--- src/rtl/debounce_pkg.sv ---
// debounce_pkg: shared FSM encoding, widths and counter-width helper for debounce_sync
package debounce_pkg;

   typedef enum logic {ST_STABLE, ST_QUALIFY} state_e;

   localparam int GLITCH_CNT_W = 8;

   function automatic int cnt_width(int n);
      return (n < 1) ? 1 : $clog2(n + 1);
   endfunction

endpackage

--- src/rtl/debounce_sync_if.sv ---
// debounce_sync_if: raw level in, debounced level out; DEBOUNCE_GLITCH_CNT_EN adds glitch_cnt
interface debounce_sync_if;
   import debounce_pkg::*;
   logic in;
   logic out;
   logic qualifying;
`ifdef DEBOUNCE_GLITCH_CNT_EN
   logic [GLITCH_CNT_W-1:0] glitch_cnt;
`endif
   modport master (
      output in,
      input  out,
      input  qualifying
`ifdef DEBOUNCE_GLITCH_CNT_EN
      , input glitch_cnt
`endif
   );
   modport slave (
      input  in,
      output out,
      output qualifying
`ifdef DEBOUNCE_GLITCH_CNT_EN
      , output glitch_cnt
`endif
   );
endinterface

--- src/rtl/debounce_sync_sync_2ff.sv ---
// sync_2ff: reusable 1-bit two-flop metastability synchroniser with configurable reset value
module sync_2ff #(
   parameter logic RST_VAL = 1'b0
) (
   input  logic clk,
   input  logic rst,
   input  logic d,
   output logic q
);
   logic s1_q, s2_q;
   // two back-to-back flops give the first one a full cycle to resolve
   always_ff @(posedge clk) begin
      if (rst) begin
         s1_q <= RST_VAL;
         s2_q <= RST_VAL;
      end else begin
         s1_q <= d;
         s2_q <= s1_q;
      end
   end
   assign q = s2_q;
endmodule

--- src/rtl/debounce_sync.sv ---
// debounce_sync: synchronise a raw level and pass it on only after STABLE_CYCLES steady clocks; DEBOUNCE_GLITCH_CNT_EN adds a saturating rejected-bounce counter
module debounce_sync
   import debounce_pkg::*;
#(
   parameter int   STABLE_CYCLES = 16,
   parameter logic RST_VAL       = 1'b0
) (
   input logic           clk,
   input logic           rst,
   debounce_sync_if.slave bus
);
   localparam int CNT_W = cnt_width(STABLE_CYCLES);

   logic             s2;
   state_e           st_q, st_d;
   logic [CNT_W-1:0] cnt_q, cnt_d;
   logic             out_q, out_d;
   logic             qual_q, qual_d;
`ifdef DEBOUNCE_GLITCH_CNT_EN
   logic                    reject;
   logic [GLITCH_CNT_W-1:0] glitch_q, glitch_d;
`endif

   sync_2ff #(.RST_VAL(RST_VAL)) u_sync (
      .clk (clk),
      .rst (rst),
      .d   (bus.in),
      .q   (s2)
   );

   // qualifier: time a candidate change, restart on any bounce back to out
   always_comb begin
      st_d  = st_q;
      cnt_d = cnt_q;
      out_d = out_q;
`ifdef DEBOUNCE_GLITCH_CNT_EN
      reject = 1'b0;
`endif
      if (st_q == ST_STABLE) begin
         if (s2 != out_q) begin
            if (STABLE_CYCLES == 1) begin
               out_d = s2;
            end else begin
               st_d  = ST_QUALIFY;
               cnt_d = CNT_W'(1);
            end
         end
      end else if (s2 == out_q) begin
         st_d  = ST_STABLE;
         cnt_d = '0;
`ifdef DEBOUNCE_GLITCH_CNT_EN
         reject = 1'b1;
`endif
      end else if (cnt_q == CNT_W'(STABLE_CYCLES - 1)) begin
         st_d  = ST_STABLE;
         cnt_d = '0;
         out_d = s2;
      end else begin
         cnt_d = cnt_q + CNT_W'(1);
      end
      qual_d = (st_d == ST_QUALIFY);
`ifdef DEBOUNCE_GLITCH_CNT_EN
      glitch_d = (reject && glitch_q != '1) ? glitch_q + GLITCH_CNT_W'(1) : glitch_q;
`endif
   end

   // state, counter and registered outputs; reset discards any partial count
   always_ff @(posedge clk) begin
      if (rst) begin
         st_q   <= ST_STABLE;
         cnt_q  <= '0;
         out_q  <= RST_VAL;
         qual_q <= 1'b0;
`ifdef DEBOUNCE_GLITCH_CNT_EN
         glitch_q <= '0;
`endif
      end else begin
         st_q   <= st_d;
         cnt_q  <= cnt_d;
         out_q  <= out_d;
         qual_q <= qual_d;
`ifdef DEBOUNCE_GLITCH_CNT_EN
         glitch_q <= glitch_d;
`endif
      end
   end

   assign bus.out        = out_q;
   assign bus.qualifying = qual_q;
`ifdef DEBOUNCE_GLITCH_CNT_EN
   assign bus.glitch_cnt = glitch_q;
`endif
endmodule

--- src/flat_wrapper.sv ---
// flat-port wrapper written by rule: the top's interface ports become plain ports
module debounce_sync_flat import debounce_pkg::*;
#(
   parameter int   STABLE_CYCLES = 16,
   parameter logic RST_VAL       = 1'b0
)
  (clk, rst, bus_in, bus_out, bus_qualifying);
  debounce_sync_if bus_i ();
  input logic clk;
  input logic rst;
  input wire logic [$bits(bus_i.in)-1:0] bus_in;
  output wire logic [$bits(bus_i.out)-1:0] bus_out;
  output wire logic [$bits(bus_i.qualifying)-1:0] bus_qualifying;
  assign bus_i.in = bus_in;
  assign bus_out = bus_i.out;
  assign bus_qualifying = bus_i.qualifying;
  debounce_sync #(.STABLE_CYCLES(STABLE_CYCLES), .RST_VAL(RST_VAL)) u_core (.clk(clk), .rst(rst), .bus(bus_i));
endmodule
--- config.mk ---
export PLATFORM = asap7
export DESIGN_NAME = debounce_sync_flat
export DESIGN_NICKNAME = d
export VERILOG_FILES = /design/src/rtl/debounce_pkg.sv /design/src/rtl/debounce_sync_if.sv /design/src/rtl/debounce_sync_sync_2ff.sv /design/src/rtl/debounce_sync.sv /design/src/flat_wrapper.sv
export SDC_FILE = /design/constraint.sdc
export NUM_CORES = 1
export LEC_CHECK = 0
export BUFFER_PORTS_ARGS = -buffer_cell BUFx4_ASAP7_75t_R
export CAP_MARGIN = 20
export CORE_AREA = 0.8 0.8 4.9 5.1
export CORNER = TC
export DETAILED_ROUTE_END_ITERATION = 8
export DIE_AREA = 0 0 5.7 5.9
export HOLD_SLACK_MARGIN = 2.0
export PLACE_DENSITY = 0.68
export SYNTH_ARGS = -nofsm -noshare
export SYNTH_HDL_FRONTEND = slang
export SYNTH_HIERARCHICAL = 1
export SYNTH_MINIMUM_KEEP_SIZE = 0
export SYNTH_SLANG_ARGS = --single-unit
export TNS_END_PERCENT = 50
--- constraint.sdc ---
# times in ps, capacitances in fF
create_clock -name clk -period 260 [get_ports clk]
set_clock_uncertainty 10 [all_clocks]
set_input_delay 0 -clock clk [delete_from_list [all_inputs] [get_ports clk]]
set_output_delay 0 -clock clk [all_outputs]
set_load 1 [all_outputs]
# == After elaboration in Yosys (flattened, before gate mapping) ==
# Cells that the tools add are included.
# classes
reduce_logical,2
bitwise,1
addsub,1
eq_ne,3
n_mux,8
# ops
operator,n
$mux 5,4
$add 5x1->5 const B,1
$eq 5x4->1 const B,1
$mux 1,4
$reduce_and 3->1,1
$reduce_bool 2->1,1
$eq 1x1->1,1
$ne 1x1->1,1
$not 1->1,1
# totals
reg_bits,9
output_inout_bits,2
elab_cells,20
input_bits,3

# == Depth between registers and ports, before layout ==
# Gate-level depths: netlist (run 1).
# logic_depth
depth_word,4
ltp_mapped,4
depth_no_buf,4

# == Hierarchy ==
# Netlist (run 1), hierarchy kept.
# by_module_without_submodules
module,area_per_inst_um2,cells_per_inst,seq_area_each_um2,n_inst
debounce_sync,5.482,42,2.041,1
sync_2ff,0.919,6,0.583,1

# == Worst setup path after synthesis (run 1) ==
# Ideal clock, no wire load.
# synth_timing
path_kind,flip-flop to flip-flop
startpoint,register u_core.cnt_q[1]
endpoint,"register u_core.out_q, in the netlist u_core/bus.out"
stages_incl_launch_ff,4
n_path_buf,0
setup_slack_ps,59.1
required_time_ps,243.2
setup_time_ps,6.8
period_less_slack_ps,200.9
arrival_ps,184.1
path_cell_list,DFFHQNx1 OR3x1 OR5x1 OA211x2
# synth_via
elab_chain_len,2
# synth_lines
item,line,source
"start, declared",debounce_sync.sv:16,"logic [CNT_W-1:0] cnt_q, cnt_d;"
"start signal, assigned",debounce_sync.sv:79,cnt_q <= cnt_d;
$eq 5x4->1,debounce_sync.sv:54,end else if (cnt_q == CNT_W'(STABLE_CYCLES - 1)) begin
$reduce_and 3->1 (no source line),--,
"end signal, assigned",debounce_sync.sv:80,out_q <= out_d;
"end, declared",debounce_sync.sv:17,"logic out_q, out_d;"
# No other way between the ends.
# A chain may end at the register's enable or synchronous reset.

# == Worst setup path after layout (run 1) ==
# layout_timing
startpoint,register u_core.cnt_q[0]
endpoint,"register u_core.out_q, in the netlist u_core/bus.out"
# Same word-level chain as after synthesis.

==> flow_summary.json, run 1 <==
{
  "rsz0062_at_grt": "false",
  "maxSlewViolCount": 0,
  "grt_max_degree": 9,
  "grt_pass1_wl_um": 179,
  "finalPower_mw": 0.0920,
  "syn_area_per_cell_um2": 0.133,
  "irDropWorstVdd_v": 0.00439,
  "cts.path.max_buffers": 2,
  "yosys_warnings": 34,
  "cts_tree": "done",
  "cts_setup_buffers": 0,
  "worst_slack_ps": 47.2,
  "gp_congestion": 0.461,
  "die_width_um": 5.70,
  "syn_nets": 51,
  "dp_slack_ps": 53.5,
  "finalSetupViolCount": 0,
  "max_cap_viol_count": 0,
  "fin_setup_tns_ps": 0,
  "critical_path.max_stage_delay_ps": 71,
  "ant_nets": 0,
  "synthCells": 48,
  "final-hold-violation-count": 0,
  "yosysTopAreaCellShare_pct": 41.0,
  "crit_required_ps": 284,
  "post_drt_wl_per_cell_um": 1.09,
  "drive_above_1_share_pct": 42.4,
  "clkTransAtPathRegs_ps": 20,
  "start_kind": "flop",
  "num_antenna_cells": 0,
  "cts_htree_levels": 1,
  "leakage_nw": 7.13,
  "io_buffers": 4,
  "period_needed_ps": 213,
  "cts_sinks": 9,
  "yosys-top-cells-area": "DFFHQNx1 41%, OA211x2 5.5%, OR5x1 5.5%",
  "finalCritPeriodShare_pct": 81.8,
  "arrival_ps": 236,
  "crit_chain": "OR3x1 -> OR5x1 -> OA211x2",
  "p_per_area_mw_per_mm2": 11000,
  "criticalPathCategory": "flop to flop",
  "drt_iter0_drc": 9,
  "syn_area_um2": 6.40,
  "insertion_delay_ps": 39,
  "drc": 0,
  "worst_setup_path_end_kind": "flop",
  "fp.dieArea_um2": 33.6,
  "grt-ovfl-total": 0,
  "max_slew_margin_pct": 80.4,
  "grt_pass1_vias": 463,
  "tightest_slew_ps": 62.8,
  "fin_nets": 63,
  "syn_to_final_growth_pct": 30.1,
  "row_count": 15,
  "worstPathMaxFanout": 6,
  "fmax_mhz": 4700,
  "start_util_pct": 39.0,
  "clock-root-buffer": "BUFx2",
  "synth-seq-cells": 9,
  "cts_made_buffers": 3,
  "hp-class": "input pin to flop",
  "grt_usage_pct": 4.25,
  "dr_total_vias": 462,
  "cpMaxStageDelayCell": "DFFHQNx1",
  "synth.distinct_cells": 20,
  "final_cell_area_um2": 8.33,
  "viasPerCell": 5.19,
  "coreArea_um2": 16.4,
  "wirelength_um": 97,
  "pin_count": 5,
  "drt_first_pass_iters": 2,
  "seq_area_frac_synth_pct": 41.0,
  "outcome": "completed",
  "place_area_um2": 7.61,
  "fp.dieH_um": 5.90,
  "hpwl_um": 71.4,
  "yosysTopAreaCell": "DFFHQNx1",
  "final_util_pct": 50.8
}
timing repair:
item	in CTS	in global routing
hold buffers	4	0
gates resized for setup	0	0
hold endpoints to repair	6	0
routing by layer:
metal	global-route usage, %	vias to the layer above	wire [um]
M1	-	191	-
M2	7.71	236	37
M3	9.07	31	49
M4	2.96	4	9
M5	0.920	0	1
M6	0	0	0
M7	0	-	0
placed cells by master (no fill, tap or decap), drive strengths merged:
cell type  synthesis  final
AND4               2      2
AND5               1      1
OA21               2      2
OR4                2      2
NAND3              1      1
OR5                3      3
DFFHQN             9      9
BUF                1     12
AND3               1      1
AOI21              1      1
OA211              3      3
NOR3               2      2
AND2               4      4
XNOR2              1      1
NOR2               2      2
OR3                3      3
INV                9      9
XOR2               1      1
cell usage after synthesis (all sizes together):
master	count
DFFHQN	9
INV	9
AND2	4
OA211	3
OR3	3
OR5	3
AND4	2
NOR2	2
NOR3	2
OA21	2
OR4	2
AND3	1
AND5	1
AOI21	1
BUF	1
NAND3	1
XNOR2	1
XOR2	1
worst max-delay path: cells and delay by family, from the launching register on:
| kind | cells | cell delay (ps) |
|---|---|---|
| flops | 1 | 71 |
| simple gates | 2 | 90 |
| compound gates | 1 | 36 |
cell families (layout without fill, tap and decap cells):
| logic type | after synthesis | after routing | share of synthesized area [%] |
|---|---|---|---|
| AND/OR/NAND/NOR | 21 | 21 | 35.8 |
| AO/OA/AOI/OAI | 6 | 6 | 10.5 |
| buffers and inverters | 10 | 21 | 7.74 |
| XOR/XNOR | 2 | 2 | 5.01 |
| flip-flops | 9 | 9 | 41.0 |
path summary, 6_finish.rpt:
kind,start,endpoint,slack [ps],cells after the start
min reg2reg,u_core/u_sync/s1_q,u_core/u_sync/q,39,1
max reg2reg,u_core/cnt_q[0],u_core/bus.out,47,3
max,u_core/cnt_q[0],u_core/bus.out,47,3
min,rst,u_core/cnt_q[1],4,4
where the power goes:
part / total [mW] / internal [mW] / switching (mW)
clock network: 0.0427 / 0.0278 / 0.0149
logic: 0.00667 / 0.00356 / 0.00310
registers: 0.0426 / 0.0417 / 0.000859
layout make-up:
| cell class | count | area (um^2) |
|---|---|---|
| Clock buffer | 4 | 0.423 |
| Fill cell | 86 | 8.08 |
| Inverter | 9 | 0.423 |
| Multi-Input combinational cell | 29 | 3.28 |
| Sequential cell | 9 | 2.62 |
| Tap cell | 30 | 0.875 |
| Timing Repair Buffer | 8 | 0.700 |
sequential cells by signal, summed over array words and instances (netlist names):
name,cells
u_core/bus.out,1
u_core/bus.qualifying,1
u_core/cnt_q,5
u_core/u_sync/q,1
u_core/u_sync/s1_q,1
per-stage QoR:
| step | hold WS, ps | std cells |
|---|---|---|
| 6_report | 3.83 | 89 |
| 5_1_grt | 3.27 | 89 |
| 4_1_cts | 2.42 | 89 |
| 3_5_place_dp | 17.7 | 81 |
| 3_3_place_gp | 17.7 | 81 |
| 2_1_floorplan | -14.5 | 48 |
Power figures use the tool's default switching activity.
==> inputs of run 2 (changes only) <==
Settings changed: PLACE_DENSITY 0.68 to 0.7.
Clock period 260 ps to 178 ps, I/O delays scaled along.
==> flow_summary.json, run 2 (synthesized netlist as in run 1, its figures left out) <==
{
  "cts_made_buffers": 3,
  "post_drt_wl_per_cell_um": 1.09,
  "largest-register": "u_core/cnt_q",
  "row_count": 15,
  "m4_usage_pct": 2.22,
  "fin_nets": 71,
  "syn_to_final_growth_pct": 40.1,
  "violations": "setup timing",
  "worst_setup_path_end_kind": "flop",
  "wirelength_um": 106,
  "viasPerCell": 4.97,
  "max_cap_viol_count": 0,
  "dp_slack_ps": -20.3,
  "rsz0062_at_grt": "true",
  "grt-ovfl-total": 0,
  "fp.dieH_um": 5.90,
  "die_width_um": 5.70,
  "grt_usage_pct": 4.75,
  "cp-startpoint": "u_core/cnt_q[1]",
  "hpwl_um": 73,
  "placed_cells": 86,
  "dr_total_vias": 482,
  "start_util_pct": 39.0,
  "worstPathMaxFanout": 5,
  "clock-root-buffer": "BUFx2",
  "ant_nets": 0,
  "instances_no_fill": 97,
  "coreArea_um2": 16.4,
  "busiest_layer": "M3",
  "m3_usage_pct": 9.57,
  "final-hold-violation-count": 0,
  "finalCritPeriodShare_pct": 111,
  "max_slew_margin_pct": 86.3,
  "drive_above_1_share_pct": 50.7,
  "arrival_ps": 215,
  "p_per_area_mw_per_mm2": 13200,
  "grt_pass1_vias": 506,
  "pin_count": 5,
  "tightest_slew_ps": 43.7,
  "drc": 0,
  "grtUsagem2_pct": 9.32,
  "cts_htree_levels": 1,
  "finalSetupViolCount": 6,
  "gp_congestion": 0.460,
  "hp-class": "input pin to flop",
  "grt_pass1_wl_um": 196,
  "cts_tree": "done",
  "fp.dieArea_um2": 33.6,
  "start_kind": "flop",
  "r2r-start": "u_core/cnt_q[1]",
  "io_buffers": 4,
  "largest_register_ffs": 5,
  "drt_first_pass_iters": 3,
  "crit_required_ps": 196,
  "num_antenna_cells": 0,
  "final_cell_mix": "9 x BUFx2, 9 x DFFHQNx1, 6 x BUFx3, 6 x INVx1",
  "clkTransAtPathRegs_ps": 19,
  "grt_max_degree": 8,
  "irDropWorstVdd_v": 0.00338,
  "cts.path.max_buffers": 2,
  "maxSlewViolCount": 0,
  "leakage_nw": 8.53,
  "fill_cells": 78,
  "drt_iter0_drc": 3,
  "hp-start": "bus_in",
  "period_needed_ps": 197,
  "outcome": "finished with violations",
  "worst_slack_ps": -19.5,
  "insertion_delay_ps": 39,
  "cts_sinks": 9,
  "fmax_mhz": 5060,
  "criticalPathCategory": "flop to flop"
}
==> run 2: cell types whose count changed in the layout (fill, tap and decap cells not counted), sizes merged <==
| cell | before | now |
|---|---|---|
| BUF | 12 | 20 |
==> run 2: per-layer routing <==
metal,vias up,part of all wire [%],routed length (um)
M3,23,50,53
M5,0,1.9,2
M2,246,41,43
M7,-,0,0
M4,6,5.7,6
M1,207,-,-
M6,0,0,0
==> run 2: worst paths after layout <==
kind                            slack [ps]  cells after the start                  to
worst min register to register          38                      1     u_core/u_sync/q
worst max-delay path                   -19                      4      u_core/bus.out
worst max register to register         -19                      4      u_core/bus.out
worst min-delay path                    11                      4  u_core/u_sync/s1_q
==> run 2: timing repair <==
action,in CTS,in global routing
resized for setup,1,0
endpoints found under the hold margin,6,0
hold buffers,5,0
gates cloned,0,0
endpoints found under the setup margin,7,6
pin swaps,7,0
setup buffers,2,0
==> run 2: report_power, final <==
group          internal [mW]  switching [mW]
sequential            0.0610        0.000901
clock                 0.0227          0.0215
combinational        0.00684         0.00540
==> run 2: through the flow <==
stage	area, um^2	hold WS [ps]	utilization (%)	power, mW	setup TNS [ps]
2_1_floorplan	6.42	-14.5	-	0.0705	-39.9
3_3_place_gp	8.12	17.7	49.5	0.0737	-67.0
3_5_place_dp	8.12	17.4	49.5	0.0737	-74.6
4_1_cts	8.97	11.0	54.7	0.118	-80.5
5_1_grt	8.97	9.93	54.7	0.123	-120
6_report	8.97	11.2	54.7	0.118	-87.9
==> run 2: area by class of cell <==
class	instances	area, um^2	area share (%)
Timing Repair Buffer	16	1.46	16.3
Sequential cell	9	2.62	29.3
Inverter	9	0.437	4.88
Tap cell	30	0.875	9.76
Multi-Input combinational cell	29	3.28	36.6
Clock buffer	4	0.292	3.25
==> run 2: critical path: stages, from the launching register on <==
cell and delay, ps:
DFFHQNx1 66, BUFx3 28, NOR3x1 18, AND4x1 37, OA211x2 28
==> inputs of run 3 (changes only) <==
Settings changed: PLACE_DENSITY 0.7 to 0.68.
Clock period 178 ps to 252 ps, I/O delays scaled along.
==> flow_summary.json, run 3 (synthesized netlist as in run 1, its figures left out) <==
{
  "die_width_um": 5.70,
  "cts_tree": "done",
  "fin_nets": 64,
  "ant_nets": 0,
  "clkTransAtPathRegs_ps": 21,
  "insertion_delay_ps": 40,
  "cpMaxStageDelayCell": "DFFHQNx1",
  "worstPathMaxFanout": 6,
  "final_cell_area_um2": 8.40,
  "rsz0062_at_grt": "false",
  "cts.path.max_buffers": 2,
  "fmax_mhz": 4690,
  "fill_cells": 87,
  "coreArea_um2": 16.4,
  "crit_chain": "OR3x1 -> OR5x1 -> OA211x2",
  "start_kind": "flop",
  "r2r_setup_slack_ps": 39,
  "final-hold-violation-count": 0,
  "grt_max_degree": 9,
  "outcome": "completed",
  "arrival_ps": 237,
  "clock-root-buffer": "BUFx2",
  "grt_pass1_wl_um": 181,
  "largest-register": "u_core/cnt_q",
  "layout_commonest_cell": "DFFHQNx1",
  "post_drt_wl_per_cell_um": 1.10,
  "syn_to_final_growth_pct": 31.2,
  "drive_above_1_share_pct": 43.3,
  "drc": 0,
  "drt_first_pass_iters": 1,
  "tightest_slew_ps": 61.3,
  "largest_register_ffs": 5,
  "place_area_um2": 7.61,
  "maxSlewViolCount": 0,
  "period_needed_ps": 213,
  "grt-ovfl-total": 0,
  "worst_setup_path_end_kind": "flop",
  "cts_hold_buf": 5,
  "fp.dieArea_um2": 33.6,
  "leakage_nw": 7.20,
  "grt_pass1_vias": 454,
  "pin_count": 5,
  "fp.dieH_um": 5.90,
  "wirelength_um": 99,
  "viasPerCell": 5.26,
  "max_cap_viol_count": 0,
  "gp_congestion": 0.461,
  "dr_total_vias": 473,
  "crit_required_ps": 276,
  "cts_setup_buffers": 0,
  "cp.buffers_inverters": 0,
  "num_antenna_cells": 0,
  "criticalPathCategory": "flop to flop",
  "critical_path.max_stage_delay_ps": 71,
  "irDropWorstVdd_v": 0.00387,
  "row_count": 15,
  "postCtsResizedCells": 0,
  "max_slew_margin_pct": 80.8,
  "hp-class": "input pin to flop",
  "start_util_pct": 39.0,
  "fin_setup_tns_ps": 0,
  "finalSetupViolCount": 0,
  "cts_made_buffers": 3,
  "hpwl_um": 66.6,
  "cts_sinks": 9,
  "cts_htree_levels": 1,
  "grt_usage_pct": 4.49,
  "io_buffers": 4,
  "p_per_area_mw_per_mm2": 11400,
  "finalCritPeriodShare_pct": 84.6,
  "cp_top_family": "simple AND/OR/NAND/NOR gates",
  "drt_iter0_drc": 0,
  "final_cell_mix": "9 x DFFHQNx1, 8 x BUFx2, 7 x INVx1"
}
[run 3: cell count changes in the layout (fill, tap and decap cells not counted), sizes merged]
cell	before	now
BUF	20	13
[run 3: layout make-up]
cell class | count | area (um^2) | area share [%]
timing repair buffer | 9 | 0.773 | 9.20
multi-input combinational | 29 | 3.28 | 39.1
inverter | 9 | 0.423 | 5.03
sequential | 9 | 2.62 | 31.3
tap | 30 | 0.875 | 10.4
clock buffer | 4 | 0.423 | 5.03
[run 3: power breakdown]
group          leakage, nW  internal [mW]  switching (mW)
sequential            1.99         0.0430        0.000884
combinational         4.70        0.00387         0.00324
clock                0.512         0.0287          0.0160
[run 3: layer usage]
layer | wire [um] | track usage [%]
M6 | 0 | 0
M3 | 48 | 8.48
M4 | 7 | 3.69
M7 | 0 | 0
M2 | 40 | 8.27
M5 | 2 | 1.71
[run 3: through the flow]
stage	utilization, %	hold slack, ps	std cells	setup WS (ps)	total power [mW]
final	51.2	10.1	90	38.7	0.0957
after global routing	51.2	7.26	90	34.2	0.0992
after CTS	51.2	8.66	90	39.6	0.0961
after detailed placement	46.4	17.6	81	45.7	0.0513
after global placement	46.4	17.7	81	47.6	0.0513
after floorplan	-	-14.5	48	51.1	0.0497
[run 3: final timing paths]
check                     start            endpoint  cells past startpoint
max reg2reg     u_core/cnt_q[0]      u_core/bus.out                      3
min                      bus_in  u_core/u_sync/s1_q                      4
min reg2reg  u_core/u_sync/s1_q     u_core/u_sync/q                      1
max             u_core/cnt_q[0]      u_core/bus.out                      3
[run 3: tightest hold or removal path, stage by stage]
cell and delay [ps]:
BUFx2 15, BUFx4 24, BUFx2 19, AND2x4 18
